--- src/rtl/mask_index_sequencer_if.sv ---
// -----------------------------------------------------------------------------
// mask_index_sequencer_if
//   Handshake bundle between a mask producer/index consumer and the
//   mask_index_sequencer.
//
//   Signals (named from the sequencer's point of view):
//     start_i      capture mask_i and begin a run (honoured only when idle)
//     mask_i       DATA_WIDTH-bit element mask to enumerate
//     busy_o       run in progress (emitting or signalling completion)
//     idx_valid_o  idx_o carries a valid element index
//     idx_ready_i  consumer accepts idx_o this cycle
//     idx_o        index of the lowest remaining set bit
//     idx_last_o   current index is the final one (qualified by idx_valid_o)
//     done_o       one-cycle completion pulse
//     total_o      indices handed off since the last accepted start
//     flush_i      abort the current run (only with MASK_SEQ_FLUSH_EN)
//
//   Modports: slave = sequencer, master = producer/consumer side.
//   Optional feature macro: MASK_SEQ_FLUSH_EN (adds flush_i).
// -----------------------------------------------------------------------------
interface mask_index_sequencer_if #(
  parameter int DATA_WIDTH = 32,
  parameter int IDX_B      = $clog2(DATA_WIDTH)
) ();

  logic                  start_i;
  logic [DATA_WIDTH-1:0] mask_i;
  logic                  busy_o;
  logic                  idx_valid_o;
  logic                  idx_ready_i;
  logic [IDX_B-1:0]      idx_o;
  logic                  idx_last_o;
  logic                  done_o;
  logic [IDX_B:0]        total_o;
`ifdef MASK_SEQ_FLUSH_EN
  logic                  flush_i;
`endif

`ifdef MASK_SEQ_FLUSH_EN
  modport slave (
    input  start_i, mask_i, idx_ready_i, flush_i,
    output busy_o, idx_valid_o, idx_o, idx_last_o, done_o, total_o
  );

  modport master (
    output start_i, mask_i, idx_ready_i, flush_i,
    input  busy_o, idx_valid_o, idx_o, idx_last_o, done_o, total_o
  );
`else
  modport slave (
    input  start_i, mask_i, idx_ready_i,
    output busy_o, idx_valid_o, idx_o, idx_last_o, done_o, total_o
  );

  modport master (
    output start_i, mask_i, idx_ready_i,
    input  busy_o, idx_valid_o, idx_o, idx_last_o, done_o, total_o
  );
`endif

endinterface

--- src/rtl/mask_index_sequencer.sv ---
// -----------------------------------------------------------------------------
// mask_index_sequencer
//   Captures a DATA_WIDTH-bit element mask and hands out the index of every
//   set bit, lowest first, one per valid/ready handshake. A running total of
//   handed-off indices lets the consumer cross-check against a popcount.
//
//   Ports:
//     clk_i  clock, rising edge
//     rst_i  asynchronous reset, active-high
//     bus    mask_index_sequencer_if.slave (start/mask in, index stream out,
//            busy/done/total status)
//
//   States: IDLE -> EMIT (non-empty mask) or DONE (empty mask);
//           EMIT -> DONE after the last handshake; DONE -> IDLE.
//
//   Optional feature macro: MASK_SEQ_FLUSH_EN
//     When defined, bus.flush_i aborts a run in EMIT or DONE: the block returns
//     to IDLE with remaining cleared and no done pulse; a transfer in the same
//     cycle is still counted.
// -----------------------------------------------------------------------------
module mask_index_sequencer #(
  parameter int DATA_WIDTH = 32,
  parameter int IDX_B      = $clog2(DATA_WIDTH)
) (
  input  logic                      clk_i,
  input  logic                      rst_i,
  mask_index_sequencer_if.slave     bus
);

  // One extra bit so an all-ones mask counts to DATA_WIDTH without wrapping.
  localparam int CNT_W = IDX_B + 1;

  typedef enum logic [1:0] {
    S_IDLE = 2'd0,
    S_EMIT = 2'd1,
    S_DONE = 2'd2
  } state_e;

  state_e                state_q, state_d;
  logic [DATA_WIDTH-1:0] remaining_q, remaining_d;
  logic [CNT_W-1:0]      total_q, total_d;
  logic                  busy_q, busy_d;
  logic                  valid_q, valid_d;
  logic                  done_q, done_d;

  logic [IDX_B-1:0]      low_idx;
  logic                  single_bit;
  logic                  xfer;
  logic                  flush;

`ifdef MASK_SEQ_FLUSH_EN
  assign flush = bus.flush_i;
`else
  assign flush = 1'b0;
`endif

  // Priority encoder: scanning from the top down lets the lowest set bit win.
  always_comb begin
    low_idx = '0;
    for (int i = DATA_WIDTH - 1; i >= 0; i--) begin
      if (remaining_q[i]) begin
        low_idx = IDX_B'(i);
      end
    end
  end

  // x & (x-1) clears the lowest set bit; zero result means at most one bit.
  assign single_bit = (remaining_q != '0) &&
                      ((remaining_q & (remaining_q - DATA_WIDTH'(1))) == '0);

  assign xfer = valid_q && bus.idx_ready_i;

  always_comb begin
    // NOTE: every variable gets a default before the case so no path leaves
    // it unassigned; otherwise synthesis would infer a latch.
    state_d     = state_q;
    remaining_d = remaining_q;
    total_d     = total_q;
    busy_d      = busy_q;
    valid_d     = valid_q;
    done_d      = 1'b0;

    unique case (state_q)
      S_IDLE: begin
        if (bus.start_i) begin
          remaining_d = bus.mask_i;
          total_d     = '0;
          busy_d      = 1'b1;
          if (bus.mask_i != '0) begin
            state_d = S_EMIT;
            valid_d = 1'b1;
          end else begin
            state_d = S_DONE;
            done_d  = 1'b1;
          end
        end
      end

      S_EMIT: begin
        if (xfer) begin
          remaining_d = remaining_q & (remaining_q - DATA_WIDTH'(1));
          total_d     = total_q + CNT_W'(1);
          if (single_bit) begin
            state_d = S_DONE;
            valid_d = 1'b0;
            done_d  = 1'b1;
          end
        end
      end

      S_DONE: begin
        state_d = S_IDLE;
        busy_d  = 1'b0;
        valid_d = 1'b0;
      end

      default: begin
        state_d     = S_IDLE;
        remaining_d = '0;
        busy_d      = 1'b0;
        valid_d     = 1'b0;
      end
    endcase

    // Abort overrides completion, but the count from a coinciding transfer
    // computed above is kept.
    if (flush && (state_q != S_IDLE)) begin
      state_d     = S_IDLE;
      remaining_d = '0;
      busy_d      = 1'b0;
      valid_d     = 1'b0;
      done_d      = 1'b0;
    end
  end

  // NOTE: state registers use non-blocking assignments so every flop samples
  // the pre-edge value of every other flop, independent of statement order.
  always_ff @(posedge clk_i or posedge rst_i) begin
    if (rst_i) begin
      state_q     <= S_IDLE;
      remaining_q <= '0;
      total_q     <= '0;
      busy_q      <= 1'b0;
      valid_q     <= 1'b0;
      done_q      <= 1'b0;
    end else begin
      state_q     <= state_d;
      remaining_q <= remaining_d;
      total_q     <= total_d;
      busy_q      <= busy_d;
      valid_q     <= valid_d;
      done_q      <= done_d;
    end
  end

  assign bus.busy_o      = busy_q;
  assign bus.idx_valid_o = valid_q;
  assign bus.idx_o       = low_idx;
  assign bus.idx_last_o  = valid_q && single_bit;
  assign bus.done_o      = done_q;
  assign bus.total_o     = total_q;

endmodule

--- src/flat_wrapper.sv ---
// flat-port wrapper written by rule: the top's interface ports become plain ports
module mask_index_sequencer_flat 
#(
  parameter int DATA_WIDTH = 32,
  parameter int IDX_B      = $clog2(DATA_WIDTH)
)
  (clk_i, rst_i, bus_start_i, bus_mask_i, bus_idx_ready_i, bus_busy_o, bus_idx_valid_o, bus_idx_o, bus_idx_last_o, bus_done_o, bus_total_o);
  mask_index_sequencer_if #(.DATA_WIDTH(DATA_WIDTH), .IDX_B(IDX_B)) bus_i ();
  input  logic clk_i;
  input  logic rst_i;
  input wire logic [$bits(bus_i.start_i)-1:0] bus_start_i;
  input wire logic [$bits(bus_i.mask_i)-1:0] bus_mask_i;
  input wire logic [$bits(bus_i.idx_ready_i)-1:0] bus_idx_ready_i;
  output wire logic [$bits(bus_i.busy_o)-1:0] bus_busy_o;
  output wire logic [$bits(bus_i.idx_valid_o)-1:0] bus_idx_valid_o;
  output wire logic [$bits(bus_i.idx_o)-1:0] bus_idx_o;
  output wire logic [$bits(bus_i.idx_last_o)-1:0] bus_idx_last_o;
  output wire logic [$bits(bus_i.done_o)-1:0] bus_done_o;
  output wire logic [$bits(bus_i.total_o)-1:0] bus_total_o;
  assign bus_i.start_i = bus_start_i;
  assign bus_i.mask_i = bus_mask_i;
  assign bus_i.idx_ready_i = bus_idx_ready_i;
  assign bus_busy_o = bus_i.busy_o;
  assign bus_idx_valid_o = bus_i.idx_valid_o;
  assign bus_idx_o = bus_i.idx_o;
  assign bus_idx_last_o = bus_i.idx_last_o;
  assign bus_done_o = bus_i.done_o;
  assign bus_total_o = bus_i.total_o;
  mask_index_sequencer #(.DATA_WIDTH(DATA_WIDTH), .IDX_B(IDX_B)) u_core (.clk_i(clk_i), .rst_i(rst_i), .bus(bus_i));
endmodule
--- config.mk ---
export PLATFORM = asap7
export DESIGN_NAME = mask_index_sequencer_flat
export DESIGN_NICKNAME = d
export VERILOG_FILES = /design/src/rtl/mask_index_sequencer_if.sv /design/src/rtl/mask_index_sequencer.sv /design/src/flat_wrapper.sv
export SDC_FILE = /design/constraint.sdc
export NUM_CORES = 1
export LEC_CHECK = 0
export BUFFER_PORTS_ARGS = -buffer_cell BUFx2_ASAP7_75t_R
export CAP_MARGIN = 20
export CORE_UTILIZATION = 43
export CORNER = BC
export CTS_CLUSTER_DIAMETER = 40
export DETAILED_ROUTE_END_ITERATION = 6
export GPL_TIMING_DRIVEN = 0
export PLACE_DENSITY = 0.66
export SYNTH_ARGS = -nofsm -noshare
export SYNTH_HDL_FRONTEND = slang
export SYNTH_SLANG_ARGS = --single-unit
--- constraint.sdc ---
# times in ps, capacitances in fF
create_clock -name clk_i -period 381 [get_ports clk_i]
set_input_delay 19.05 -clock clk_i [delete_from_list [all_inputs] [get_ports clk_i]]
set_output_delay 19.05 -clock clk_i [all_outputs]
set_load 0.5 [all_outputs]
# Word-level counts from Yosys, hierarchy flattened
# Index checks and enable logic that the tools add are counted.
[op_classes]
n_eq_ne = 6
addsub = 2
reduce_logical = 13
bitwise_logic = 3
muxes = 55
[ops]
columns = ["cell", "n"]
rows = [
  ["$mux W5", 32],
  ["$pmux W32 S3", 1],
  ["$mux W32", 2],
  ["$reduce_bool A32 Y1", 2],
  ["$and A32 B32 Y32", 1],
  ["$logic_not A32 Y1", 1],
  ["$sub A32 B1 Y32 const B", 1],
  ["$mux W6", 2],
  ["$pmux W6 S2", 1],
  ["$mux W1", 9],
  ["$reduce_and A3 Y1", 3],
  ["$mux W2", 4],
  ["$add A6 B1 Y6 const B", 1],
  ["$ne A2 B1 Y1 const B", 3],
  ["$pmux W1 S2", 3],
  ["$pmux W2 S2", 1],
  ["$reduce_and A4 Y1", 1],
  ["$logic_and A1 B1 Y1", 3],
  ["$eq A2 B1 Y1 const B", 1],
  ["$eq A2 B2 Y1 const B", 1],
  ["$logic_not A2 Y1", 1],
  ["$ne A2 B2 Y1 const B", 1],
  ["$not A1 Y1", 2],
  ["$reduce_and A2 Y1", 1],
  ["$reduce_bool A2 Y1", 1],
]
[totals]
ff_bits = 43
wordCells = 85
output_inout_bits = 15

# Longest topological paths before layout
# Gate-level depths: netlist of the first run.
[logic_depth]
depth_word = 32
depth_mapped = 10
ltp_nobuf = 8

# Worst setup path before layout of the first run
# No wires, ideal clock.
[synth_path]
kind = "register to register"
startpoint = "reg u_core.remaining_q[14]"
endpoint = "reg u_core.valid_q, in the netlist u_core.bus.idx_valid_o"
arrival_time_ps = 269.8
period_less_slack_ps = 275.7
stages_incl_launch_ff = 11
setup_ps = 5.9
setup_slack_ps = 105.3
cell_sequence = "DFFASRHQNx1 -> BUFx6f -> AND4x2 -> AND4x2 -> BUFx6f -> AO21x1 -> AND4x1 -> AND5x2 -> NAND3x2 -> OR4x1 -> OA211x2"
[synth_between]
elab_chain_cells = 6
[synth_lines]
columns = ["item", "line", "source"]
rows = [
  ["start: declaration", "mask_index_sequencer.sv:40", "logic [DATA_WIDTH-1:0] remaining_q, remaining_d;"],
  ["start signal: assignment", "mask_index_sequencer.sv:148", "remaining_q <= remaining_d;"],
  ["$sub A32 B1 Y32", "mask_index_sequencer.sv:69", "((remaining_q & (remaining_q - DATA_WIDTH'(1))) == '0);"],
  ["$and A32 B32 Y32", "mask_index_sequencer.sv:69", ""],
  ["$logic_not A32 Y1", "mask_index_sequencer.sv:69", ""],
  ["$logic_and A1 B1 Y1 *", "mask_index_sequencer.sv:68", "assign single_bit = (remaining_q != '0) &&"],
  ["$ne A2 B1 Y1 (no line) *", "--", ""],
  ["$reduce_and A4 Y1 (no line) *", "--", ""],
  ["end signal: assignment", "mask_index_sequencer.sv:151", "valid_q <= valid_d;"],
  ["end: declaration", "mask_index_sequencer.sv:43", "logic valid_q, valid_d;"],
]
# Every way passes the cells marked *; elsewhere a longest branch is shown, timed or not.
# A chain may end at the register's enable or synchronous reset.

# Worst setup path in the final report of the first run
[layout_path]
startpoint = "reg u_core.remaining_q[15]"
endpoint = "out bus_idx_last_o"
[layout_between]
elab_chain_cells = 5
[layout_lines]
columns = ["item", "line", "source"]
rows = [
  ["$sub A32 B1 Y32", "mask_index_sequencer.sv:69", ""],
  ["$and A32 B32 Y32", "mask_index_sequencer.sv:69", ""],
  ["$logic_not A32 Y1", "mask_index_sequencer.sv:69", ""],
  ["$logic_and A1 B1 Y1 *", "mask_index_sequencer.sv:68", ""],
  ["$logic_and A1 B1 Y1 *", "mask_index_sequencer.sv:159", "assign bus.idx_last_o = valid_q && single_bit;"],
  ["end: declaration", "flat_wrapper.sv:17", "output wire logic [$bits(bus_i.idx_last_o)-1:0] bus_idx_last_o;"],
]
# Marked as above.

==> flow_metrics.tcl, run 1 <==
set metrics [dict create \
    status "finished clean" \
    grt_overflow 0 \
    setup_slack_ps 58.6 \
    placed_cells 529 \
    post-route-period-util_pct 84.6 \
    critPathTopFamily "simple AND/OR/NAND/NOR gates" \
    synthArstFlopShare_pct 100 \
    fmax_mhz 3100 \
    finalClockSkew_ps 3.83 \
    pin_count 51 \
    crit_path_cell_trace "AND4x2 -> AND4x2 -> AND4x2 -> OA22x2 -> AND5x2 -> NAND3x2 -> NOR2x1 -> BUFx2" \
    cts-htree-levels 2 \
    grt_pass1_wl_mm 1.94 \
    slew_viol_final 0 \
    post-cts-setup-buffer-count 0 \
    crit_fanout 6 \
    max_stage_delay_ps 62 \
    grt_setup_unrepaired "false" \
    hold_buffers 44 \
    cp_slowest_cell "DFFASRHQNx1" \
    hp-class "in -> reg" \
    clockBufferDepth 2 \
    grt_pass1_vias 3833 \
    start_util_pct 43.8 \
    fin_area_um2 58.9 \
    cpMostUsedCell "AND4x2" \
    endpoint_kind "output port" \
    dieArea_um2 153 \
    synth_top_flop_cell "DFFASRHQNx1" \
    ant_nets 0 \
    core_area_um2 106 \
    multi_input_area_um2 25.8 \
    worstSetupPathType "reg -> out" \
    post_drt_wl_per_cell_um 2.08 \
    dr.first_iter.drc_count 94 \
    num_rows 38 \
    critical_path_buf_inv_count 1 \
    setup_violations 0 \
    clock-sinks 43 \
    drcViolationCount 0 \
    fillers 589 \
    post_drt_via_cell_ratio 7.10 \
    fin_tns_setup_ps 0 \
    tightest_slew_ps 54.9 \
    area_delta_synth_final_pct 27.0 \
    seq_area_um2 16.3 \
    finalHoldViolCount 0 \
    pre_cts_slack_ps 89.5 \
    max_cap_violations 0 \
    drtPass1Iterations 3 \
    dpl_cell_area_um2 54.5 \
    cts.clk_slew.worst_paths_ps 31 \
    dp_hpwl_um 890 \
    synth_warnings 1 \
    gp_congestion 0.579 \
    yosysUniqueCellTypes 33 \
    cts_buffers 5 \
    cts_tree "built" \
    diodes 0 \
    crit_arrival_ps 303 \
    clk-insertion-delay-late_ps 43 \
    drive_gt1_share_pct 39.2 \
    layout.cells.non_filler 589 \
    syn_avg_cell_area_um2 0.129 \
    chipWidth_um 12.4 \
    synthCells 360 \
    synth-seq-cells 43 \
    grt_use_total_pct 9.91 \
    min_period_ps 322 \
    cts_root_buf "BUFx2" \
    ctsResizeCount 0 \
    synth_area_um2 46.4 \
    crit_required_ps 362 \
    startpoint_type "flip-flop" \
    io_buffers 49 \
    via_count 4184 \
    maxSlewHeadroom_pct 82.8 \
    yosysSeqAreaShare_pct 35.1 \
    die_h_um 12.4 \
    wirelength_mm 1.22 \
    grt_max_degree 22 \
    fin_nets 548 \
]
-- final cells by class --
cell class | count | share of cell area (%)
Timing Repair Buffer | 103 | 13.4
Clock buffer | 6 | 0.743
Sequential cell | 43 | 27.7
Inverter | 39 | 2.90
Clock inverter | 2 | 0.248
Multi-Input combinational cell | 249 | 43.7
Tie cell | 43 | 3.19
Tap cell | 76 | 3.76
Buffer | 28 | 4.36
-- per-layer routing --
metal  vias up  wire, µm  GRT usage, %
M3         254       620          20.7
M6           0         0             0
M7           -         0             0
M1        1565         -             -
M2        2325       460          23.1
M4          40       107          1.92
M5           0        34          2.48
-- sequential cells by signal, indices dropped and copies added, names as in the netlist --
| signal | flops |
|---|---|
| u_core.bus.total_o | 6 |
| u_core.bus.idx_valid_o | 1 |
| u_core.remaining_q | 32 |
| u_core.bus.done_o | 1 |
| u_core.bus.busy_o | 1 |
| u_core.state_q | 2 |
-- path summary, 6_finish.rpt --
kind	startpoint	end	slack, ps	cells after the start
hold / removal	bus_mask_i[28]	u_core.remaining_q[28]	1	3
hold reg to reg	u_core.bus.busy_o	u_core.bus.busy_o	39	1
setup / recovery	u_core.remaining_q[15]	bus_idx_last_o	59	8
min in group asynchronous	rst_i	u_core.bus.total_o[4]	4	4
setup reg to reg	u_core.remaining_q[15]	u_core.bus.idx_valid_o	83	8
max in group asynchronous	rst_i	u_core.remaining_q[25]	330	5
-- worst reg2reg max path: cells and delay by family (launching register included) --
family / cells / stage delay, ps
AO/OA/AOI/OAI: 2 / 49
AND/OR/NAND/NOR: 6 / 185
flip-flops: 1 / 62
-- cells in the mapped netlist (4+ instances only) --
master       count  area [µm²]
AO21x1          43        3.76
DFFASRHQNx1     43        16.3
INVx1           39        1.71
OAI21x1         28        3.27
AND3x1          25        2.19
NAND2x1         19        1.66
AND2x2          16        1.40
BUFx2           16        1.17
OA21x2          16        1.63
AO32x1          15        1.75
AND4x1          14        1.43
NOR2x1          10       0.875
OA211x2         10        1.17
AOI21x1          9        1.05
AND4x2           8       0.933
OR4x1            6       0.612
BUFx3            5       0.437
OR3x1            5       0.437
AND5x1           4       0.467
OR5x1            4       0.467
-- cell usage in the layout, fill, tap and decap left out, drive strengths merged --
cell / synthesis / final
INV: 39 / 41
TIEHI: 1 / 43
OR4: 6 / 6
XNOR2: 2 / 2
AOI21: 9 / 9
BUF: 28 / 137
MAJ: 2 / 2
OA22: 3 / 3
NAND3: 1 / 1
OR3: 6 / 6
AND5: 5 / 5
DFFASRHQN: 43 / 43
AOI211: 2 / 2
OAI22: 3 / 3
AND2: 16 / 16
AO32: 15 / 15
NOR2: 10 / 10
OR5: 4 / 4
OR2: 2 / 2
AND4: 22 / 22
NAND2: 19 / 19
AND3: 25 / 25
OAI21: 28 / 28
OA211: 10 / 10
AO21: 43 / 43
OA21: 16 / 16
-- metrics by stage --
stage | util, % | hold slack (ps)
after global routing | 55.7 | 0.0116
after CTS | 55.1 | 0.00785
after global placement | 51.0 | 33.3
after floorplan | - | 19.2
after detailed placement | 51.5 | 28.9
final | 55.7 | 1.19
-- logic make-up (layout without fill, tap and decap cells) --
family / Yosys count / after routing / share of synthesized area, %
compound gates: 129 / 129 / 29.9
xor+xnor: 2 / 2 / 0.692
fa+ha+maj: 2 / 2 / 0.566
buf+inv: 67 / 178 / 9.21
flops: 43 / 43 / 35.1
other cells: 1 / 43 / 0.0943
simple gates: 116 / 116 / 24.4
Power of run 1 is not shown: default switching activity piles up to over one toggle a cycle in this logic, so the estimate is an artifact.
==> inputs of run 2 (changes only) <==
- PLACE_DENSITY: 0.66 -> 0.69
- clock period: 381 -> 260 ps (I/O delays scaled with it)
==> run 2 against run 1 <==
Net effect:
- the run now ends with setup timing unresolved
- sequential share of layout area down 1.6 points
- flip-flop and latch count unchanged
- non-clock buffer count up 40
- setup slack worse by 96 ps
- clock skew up 0.60 ps
- count of clock-buffer cells in the layout unchanged
- largest cell class unchanged
- worst hold slack better by 0.84 ps
- critical path depth up 1
- first-iteration DRC count down 30%
- final cell count up 6.8%
- register-to-register slack worse by 120 ps
==> flow_metrics.tcl, run 2 (synthesis results as in run 1) <==
set metrics [dict create \
    status "finished with violations" \
    violations "setup timing" \
    setup_slack_ps -37.2 \
    fin_area_um2 62.4 \
    drtPass1Iterations 4 \
    clock-sinks 43 \
    dieArea_um2 153 \
    r2r_start "u_core.remaining_q[7]" \
    ant_nets 0 \
    start_util_pct 43.8 \
    grt_max_degree 22 \
    r2r_slack_ps -36 \
    cts-htree-levels 2 \
    die_h_um 12.4 \
    endpoint_kind "output port" \
    grt_pass1_wl_mm 2.00 \
    worstSetupPathType "reg -> out" \
    grt_pass1_vias 4122 \
    critical_path_cell_count 9 \
    fmax_mhz 3360 \
    crit_arrival_ps 284 \
    post_drt_via_cell_ratio 6.91 \
    dpl_cell_area_um2 54.6 \
    crit_required_ps 247 \
    setup_violations 5 \
    cts_tree "built" \
    chipWidth_um 12.4 \
    tightest_slew_ps 56.2 \
    mostFrequentLayoutCells "BUFx2 (126), BUFx3 (43), AO21x1 (43), DFFASRHQNx1 (43), TIEHIx1 (43)" \
    maxSlewHeadroom_pct 82.4 \
    drive_gt1_share_pct 43.8 \
    area_delta_synth_final_pct 34.5 \
    largest_register "u_core.remaining_q" \
    drcViolationCount 0 \
    min_period_ps 297 \
    pin_count 51 \
    m4WireLength_um 139 \
    final_common_cell "BUFx2" \
    diodes 0 \
    post-route-period-util_pct 114 \
    startpoint_type "flip-flop" \
    startpoint "u_core.remaining_q[7]" \
    gp_congestion 0.604 \
    reg2reg_depth 10 \
    critPathTopFamily "simple AND/OR/NAND/NOR gates" \
    grt_overflow 0 \
    drt-m2-wl_um 448 \
    num_rows 38 \
    io_buffers 49 \
    grt_setup_unrepaired "true" \
    fin_nets 588 \
    slew_viol_final 0 \
    cts_root_buf "BUFx2" \
    post_drt_wl_per_cell_um 1.99 \
    finalClockSkew_ps 4.43 \
    cp_slowest_cell "DFFASRHQNx1" \
    clk-insertion-delay-late_ps 43 \
    critical_path_buf_inv_count 2 \
    max_cap_violations 0 \
    crit_path_cell_trace "AND4x2 -> AND4x2 -> BUFx6f -> AO21x1 -> AND4x1 -> AND5x2 -> NAND3x2 -> NOR2x1 -> BUFx3" \
    cp-endpoint "bus_idx_last_o" \
    hp-class "in -> reg" \
    placed_cells 529 \
    core_area_um2 106 \
    max_stage_delay_ps 58 \
    cts.clk_slew.worst_paths_ps 30 \
    cpMostUsedCell "AND4x2" \
    cts_buffers 5 \
    final_core_util_pct 59.0 \
    via_count 4347 \
    clockBufferDepth 2 \
    dp_hpwl_um 869 \
    grt_use_total_pct 10.2 \
    dr.first_iter.drc_count 66 \
    finalHoldViolCount 0 \
    rr_endpoint "u_core.bus.idx_valid_o" \
    crit_fanout 6 \
    layout.cells.non_filler 629 \
    m3WireLength_um 628 \
    wirelength_mm 1.25 \
    largest_register_ffs 32 \
]
run 2: metal layers:
layer / global-route usage (%) / share of wire (%) / vias up
M2: 22.8 / 36 / 2384
M3: 21.4 / 50 / 276
M6: 0 / 0 / 0
M1: - / - / 1645
M4: 3.16 / 11 / 42
M7: 0 / 0 / -
M5: 2.31 / 2.9 / 0
run 2: worst min-delay path by stage:
stage	cells past startpoint	endpoint	slack (ps)	startpoint
6_report	4	u_core.remaining_q[27]	2	bus_mask_i[27]
5_1_grt	4	u_core.remaining_q[27]	-0.3	bus_mask_i[27]
4_1_cts	4	u_core.remaining_q[27]	1	bus_mask_i[27]
3_5_place_dp	2	u_core.bus.total_o[5]	22	rst_i
3_3_place_gp	3	u_core.remaining_q[20]	27	bus_mask_i[20]
2_1_floorplan	2	u_core.remaining_q[20]	13	bus_mask_i[20]
run 2: stage by stage:
step,setup slack (ps),TNS (ps),hold WS [ps]
4_1_cts,-37.5,-92.4,1.14
3_5_place_dp,-31.4,-52.8,21.7
3_3_place_gp,-30.4,-50.7,27.5
2_1_floorplan,-14.3,-14.3,13.1
5_1_grt,-43.5,-119,-0.255
6_report,-37.2,-96.2,2.03
run 2: timing repair:
item                                   4_1_cts  5_1_grt
setup endpoints to repair                    6        7
endpoints found under the hold margin       74        0
pin swaps                                    7        5
setup buffers                               26        7
cloned                                       1        0
hold buffers                                61        0
resized for setup                            8        6
run 2: final cells by class:
type,instances,area [µm²]
buffer,25,2.22
clock buffer,6,0.437
clock inverter,2,0.146
fill,624,43.4
inverter,39,1.71
multi-input combinational,249,25.8
sequential,43,16.3
tap,76,2.22
tie,43,1.88
timing repair buffer,146,11.7
run 2: worst min-delay path, stage by stage:
cell and delay [ps]:
BUFx2 12, NAND2x1 8, OA211x2 18, NOR2x1 8
Power of run 2 is left out for the same reason.
==> inputs of run 3 (changes only) <==
- ABC_AREA: default -> 1
- GPL_TIMING_DRIVEN: 0 -> default
- PLACE_DENSITY: 0.69 -> 0.68
==> run 3 against run 2 <==
Net effect:
- the flow still finishes with violations (setup timing)
- worst hold slack got worse by 0.19 ps
- non-clock buffer count fell by 9
- clock skew rose by 2.3 ps
- critical path type unchanged
- critical endpoint unchanged
==> flow_metrics.tcl, run 3 <==
set metrics [dict create \
    largest_register "u_core.remaining_q" \
    status "finished with violations" \
    num_rows 39 \
    clockBufferDepth 2 \
    cts.clk_slew.worst_paths_ps 38 \
    r2r_start "u_core.remaining_q[3]" \
    dieArea_um2 159 \
    fmax_mhz 3030 \
    finalClockSkew_ps 6.71 \
    largest_register_ffs 32 \
    synth_area_um2 48.5 \
    hold_depth 4 \
    p_per_area_nw_per_um2 33200 \
    setup_slack_ps -69.9 \
    grt_use_total_pct 9.01 \
    clockPowerShare_pct 6.0 \
    dr.first_iter.drc_count 70 \
    synth_top_area_share_pct 33.6 \
    cts_tree "built" \
    die_h_um 12.6 \
    intPower_uw 1240 \
    ys_top_cells_by_count "INVx1 (72), AO21x1 (47), DFFASRHQNx1 (43), NOR2x1 (37), AND2x2 (27)" \
    pwr-share-comb_pct 71.6 \
    m4WireLength_um 112 \
    grt_setup_unrepaired "true" \
    p_sw_uw 965 \
    grt_pass1_wl_mm 1.90 \
    drtPass1Iterations 4 \
    startpoint_type "flip-flop" \
    tightest_slew_ps 74.9 \
    synth-seq-cells 43 \
    clock-sinks 43 \
    fin_nets 641 \
    vdd.ir_drop.worst_v 0.00875 \
    drt-m2-wl_um 431 \
    synthCells 408 \
    synth_warnings 1 \
    fillers 620 \
    gp_congestion 0.575 \
    synthArstFlopShare_pct 100 \
    rr_endpoint "u_core.state_q[0]" \
    hp-class "in -> reg" \
    start_util_pct 43.5 \
    post_drt_wl_per_cell_um 1.71 \
    area_delta_synth_final_pct 36.8 \
    crit_arrival_ps 317 \
    slew_viol_final 0 \
    p_total_uw 2200 \
    fin_tns_setup_ps -243 \
    syn_avg_cell_area_um2 0.119 \
    ant_nets 0 \
    swShare_pct 43.9 \
    violations "setup timing" \
    synthMostInstantiatedCell "INVx1" \
    power_frac_seq_pct 22.4 \
    ys_top_cells_by_area "DFFASRHQNx1 (34%), AO21x1 (8.5%), NOR2x1 (6.7%)" \
    final_common_cell "BUFx3" \
    grt_max_degree 44 \
    max_cap_violations 0 \
    chipWidth_um 12.6 \
    post_drt_via_cell_ratio 6.48 \
    dp_hpwl_um 913 \
    min_period_ps 330 \
    cts-htree-levels 2 \
    wirelength_mm 1.17 \
    pin_count 51 \
    yosysUniqueCellTypes 32 \
    reg2reg_depth 16 \
    endpoint_kind "output port" \
    core_area_um2 111 \
    finalHoldViolCount 0 \
    crit_fanout 4 \
    yosysSeqAreaShare_pct 33.6 \
    fin_hold_ws_ps 1.84 \
    mostFrequentLayoutCells "BUFx3 (83), BUFx2 (81), INVx1 (68), AO21x1 (47)" \
    io_buffers 50 \
    m3WireLength_um 594 \
    min_to "u_core.remaining_q[0]" \
    grt_pass1_vias 4107 \
    worstHoldStart "bus_mask_i[0]" \
    worstSetupPathType "reg -> out" \
    startpoint "u_core.remaining_q[3]" \
    synth_top_flop_cell "DFFASRHQNx1" \
    maxSlewHeadroom_pct 76.6 \
    cts_buffers 5 \
    yosys.area.top_type "DFFASRHQNx1" \
    clk-insertion-delay-late_ps 45 \
    p_leak_uw 0.0355 \
    drive_gt1_share_pct 41.9 \
    r2r_slack_ps -38 \
    post-route-period-util_pct 127 \
    via_count 4435 \
    cts_root_buf "BUFx2" \
    grt_overflow 0 \
    crit_required_ps 247 \
    drcViolationCount 0 \
    setup_violations 6 \
    diodes 0 \
]
## run 3: changes by cell type after synthesis, sizes merged, moves of 7 or more
cell and change:
AND2 +12, AND4 -17, AO22 +7, AO221 +7
AO32 -11, AOI21 +7, BUF -14, INV +34
NAND2 +12, NOR2 +30, OAI21 -16, OR4 +8
## run 3: final cells by class
cell class                      count  area, µm²  share of cell area [%]
Inverter                           73       3.27                    4.92
Multi-Input combinational cell    277       28.8                    43.3
Timing Repair Buffer              162       13.2                    19.9
Clock inverter                      3      0.277                   0.417
Clock buffer                        5      0.365                   0.549
Sequential cell                    43       16.3                    24.6
Tie cell                           43       1.88                    2.83
Tap cell                           78       2.27                    3.43
## run 3: worst max path at each step
stage,endpoint,slack [ps],cells past startpoint
2_1_floorplan,u_core.bus.idx_valid_o,-28,16
3_3_place_gp,bus_idx_last_o,-24,13
3_5_place_dp,bus_idx_last_o,-26,13
4_1_cts,bus_idx_last_o,-69,13
5_1_grt,bus_idx_last_o,-78,13
6_report,bus_idx_last_o,-70,13
## run 3: cells by family (layout without fill, tap and decap cells)
kind of cell / after synthesis / after routing / share of synthesized area, %
DFF: 43 / 43 / 33.6
buffers and inverters: 87 / 243 / 8.74
AOI/OAI and AO/OA: 126 / 126 / 27.9
other: 1 / 43 / 0.0901
and+or+nand+nor: 151 / 151 / 29.7
## run 3: power by group through the flow
stage,Combinational [µW],Sequential (µW),Clock (µW)
after global placement,1500,497,0
after CTS,1550,493,134
after detailed placement,1510,500,0
after floorplan,1060,531,0
after global routing,1640,500,140
final,1580,492,132
## run 3: critical path: stages, from the launching register on
cell and delay, ps:
DFFASRHQNx1 49, AND2x2 20, AND3x4 19, AND4x2 33, BUFx6f 16, NAND2x2 7, INVx2 7, AO21x1 15
INVx1 9, NOR2x1 8, AND5x1 26, AND3x1 18, AND5x1 28, BUFx3 14
## run 3: what timing repair did
item | 4_1_cts | 5_1_grt
pin swaps | 19 | 17
resized for setup | 14 | 3
setup buffers | 5 | 3
hold buffers | 28 | 0
endpoints found under the hold margin | 68 | 0
setup endpoints to repair | 8 | 8
## run 3: through the flow
step	cells	cell area (µm²)	util (%)	worst slack, ps
floorplan	450	50.6	-	-27.7
global placement	640	62.2	55.8	-23.6
detailed placement	640	62.2	55.8	-26.4
global route	684	66.4	59.6	-78.4
CTS	681	65.9	59.2	-68.7
finish	684	66.4	59.6	-69.9
## run 3: layer usage
metal | GRT usage (%) | share of wire, %
M5 | 2.45 | 3.0
M3 | 19.1 | 51
M4 | 1.95 | 9.5
M2 | 20.2 | 37
M7 | 0 | 0
M6 | 0 | 0
(Power assumes the default switching activity.)
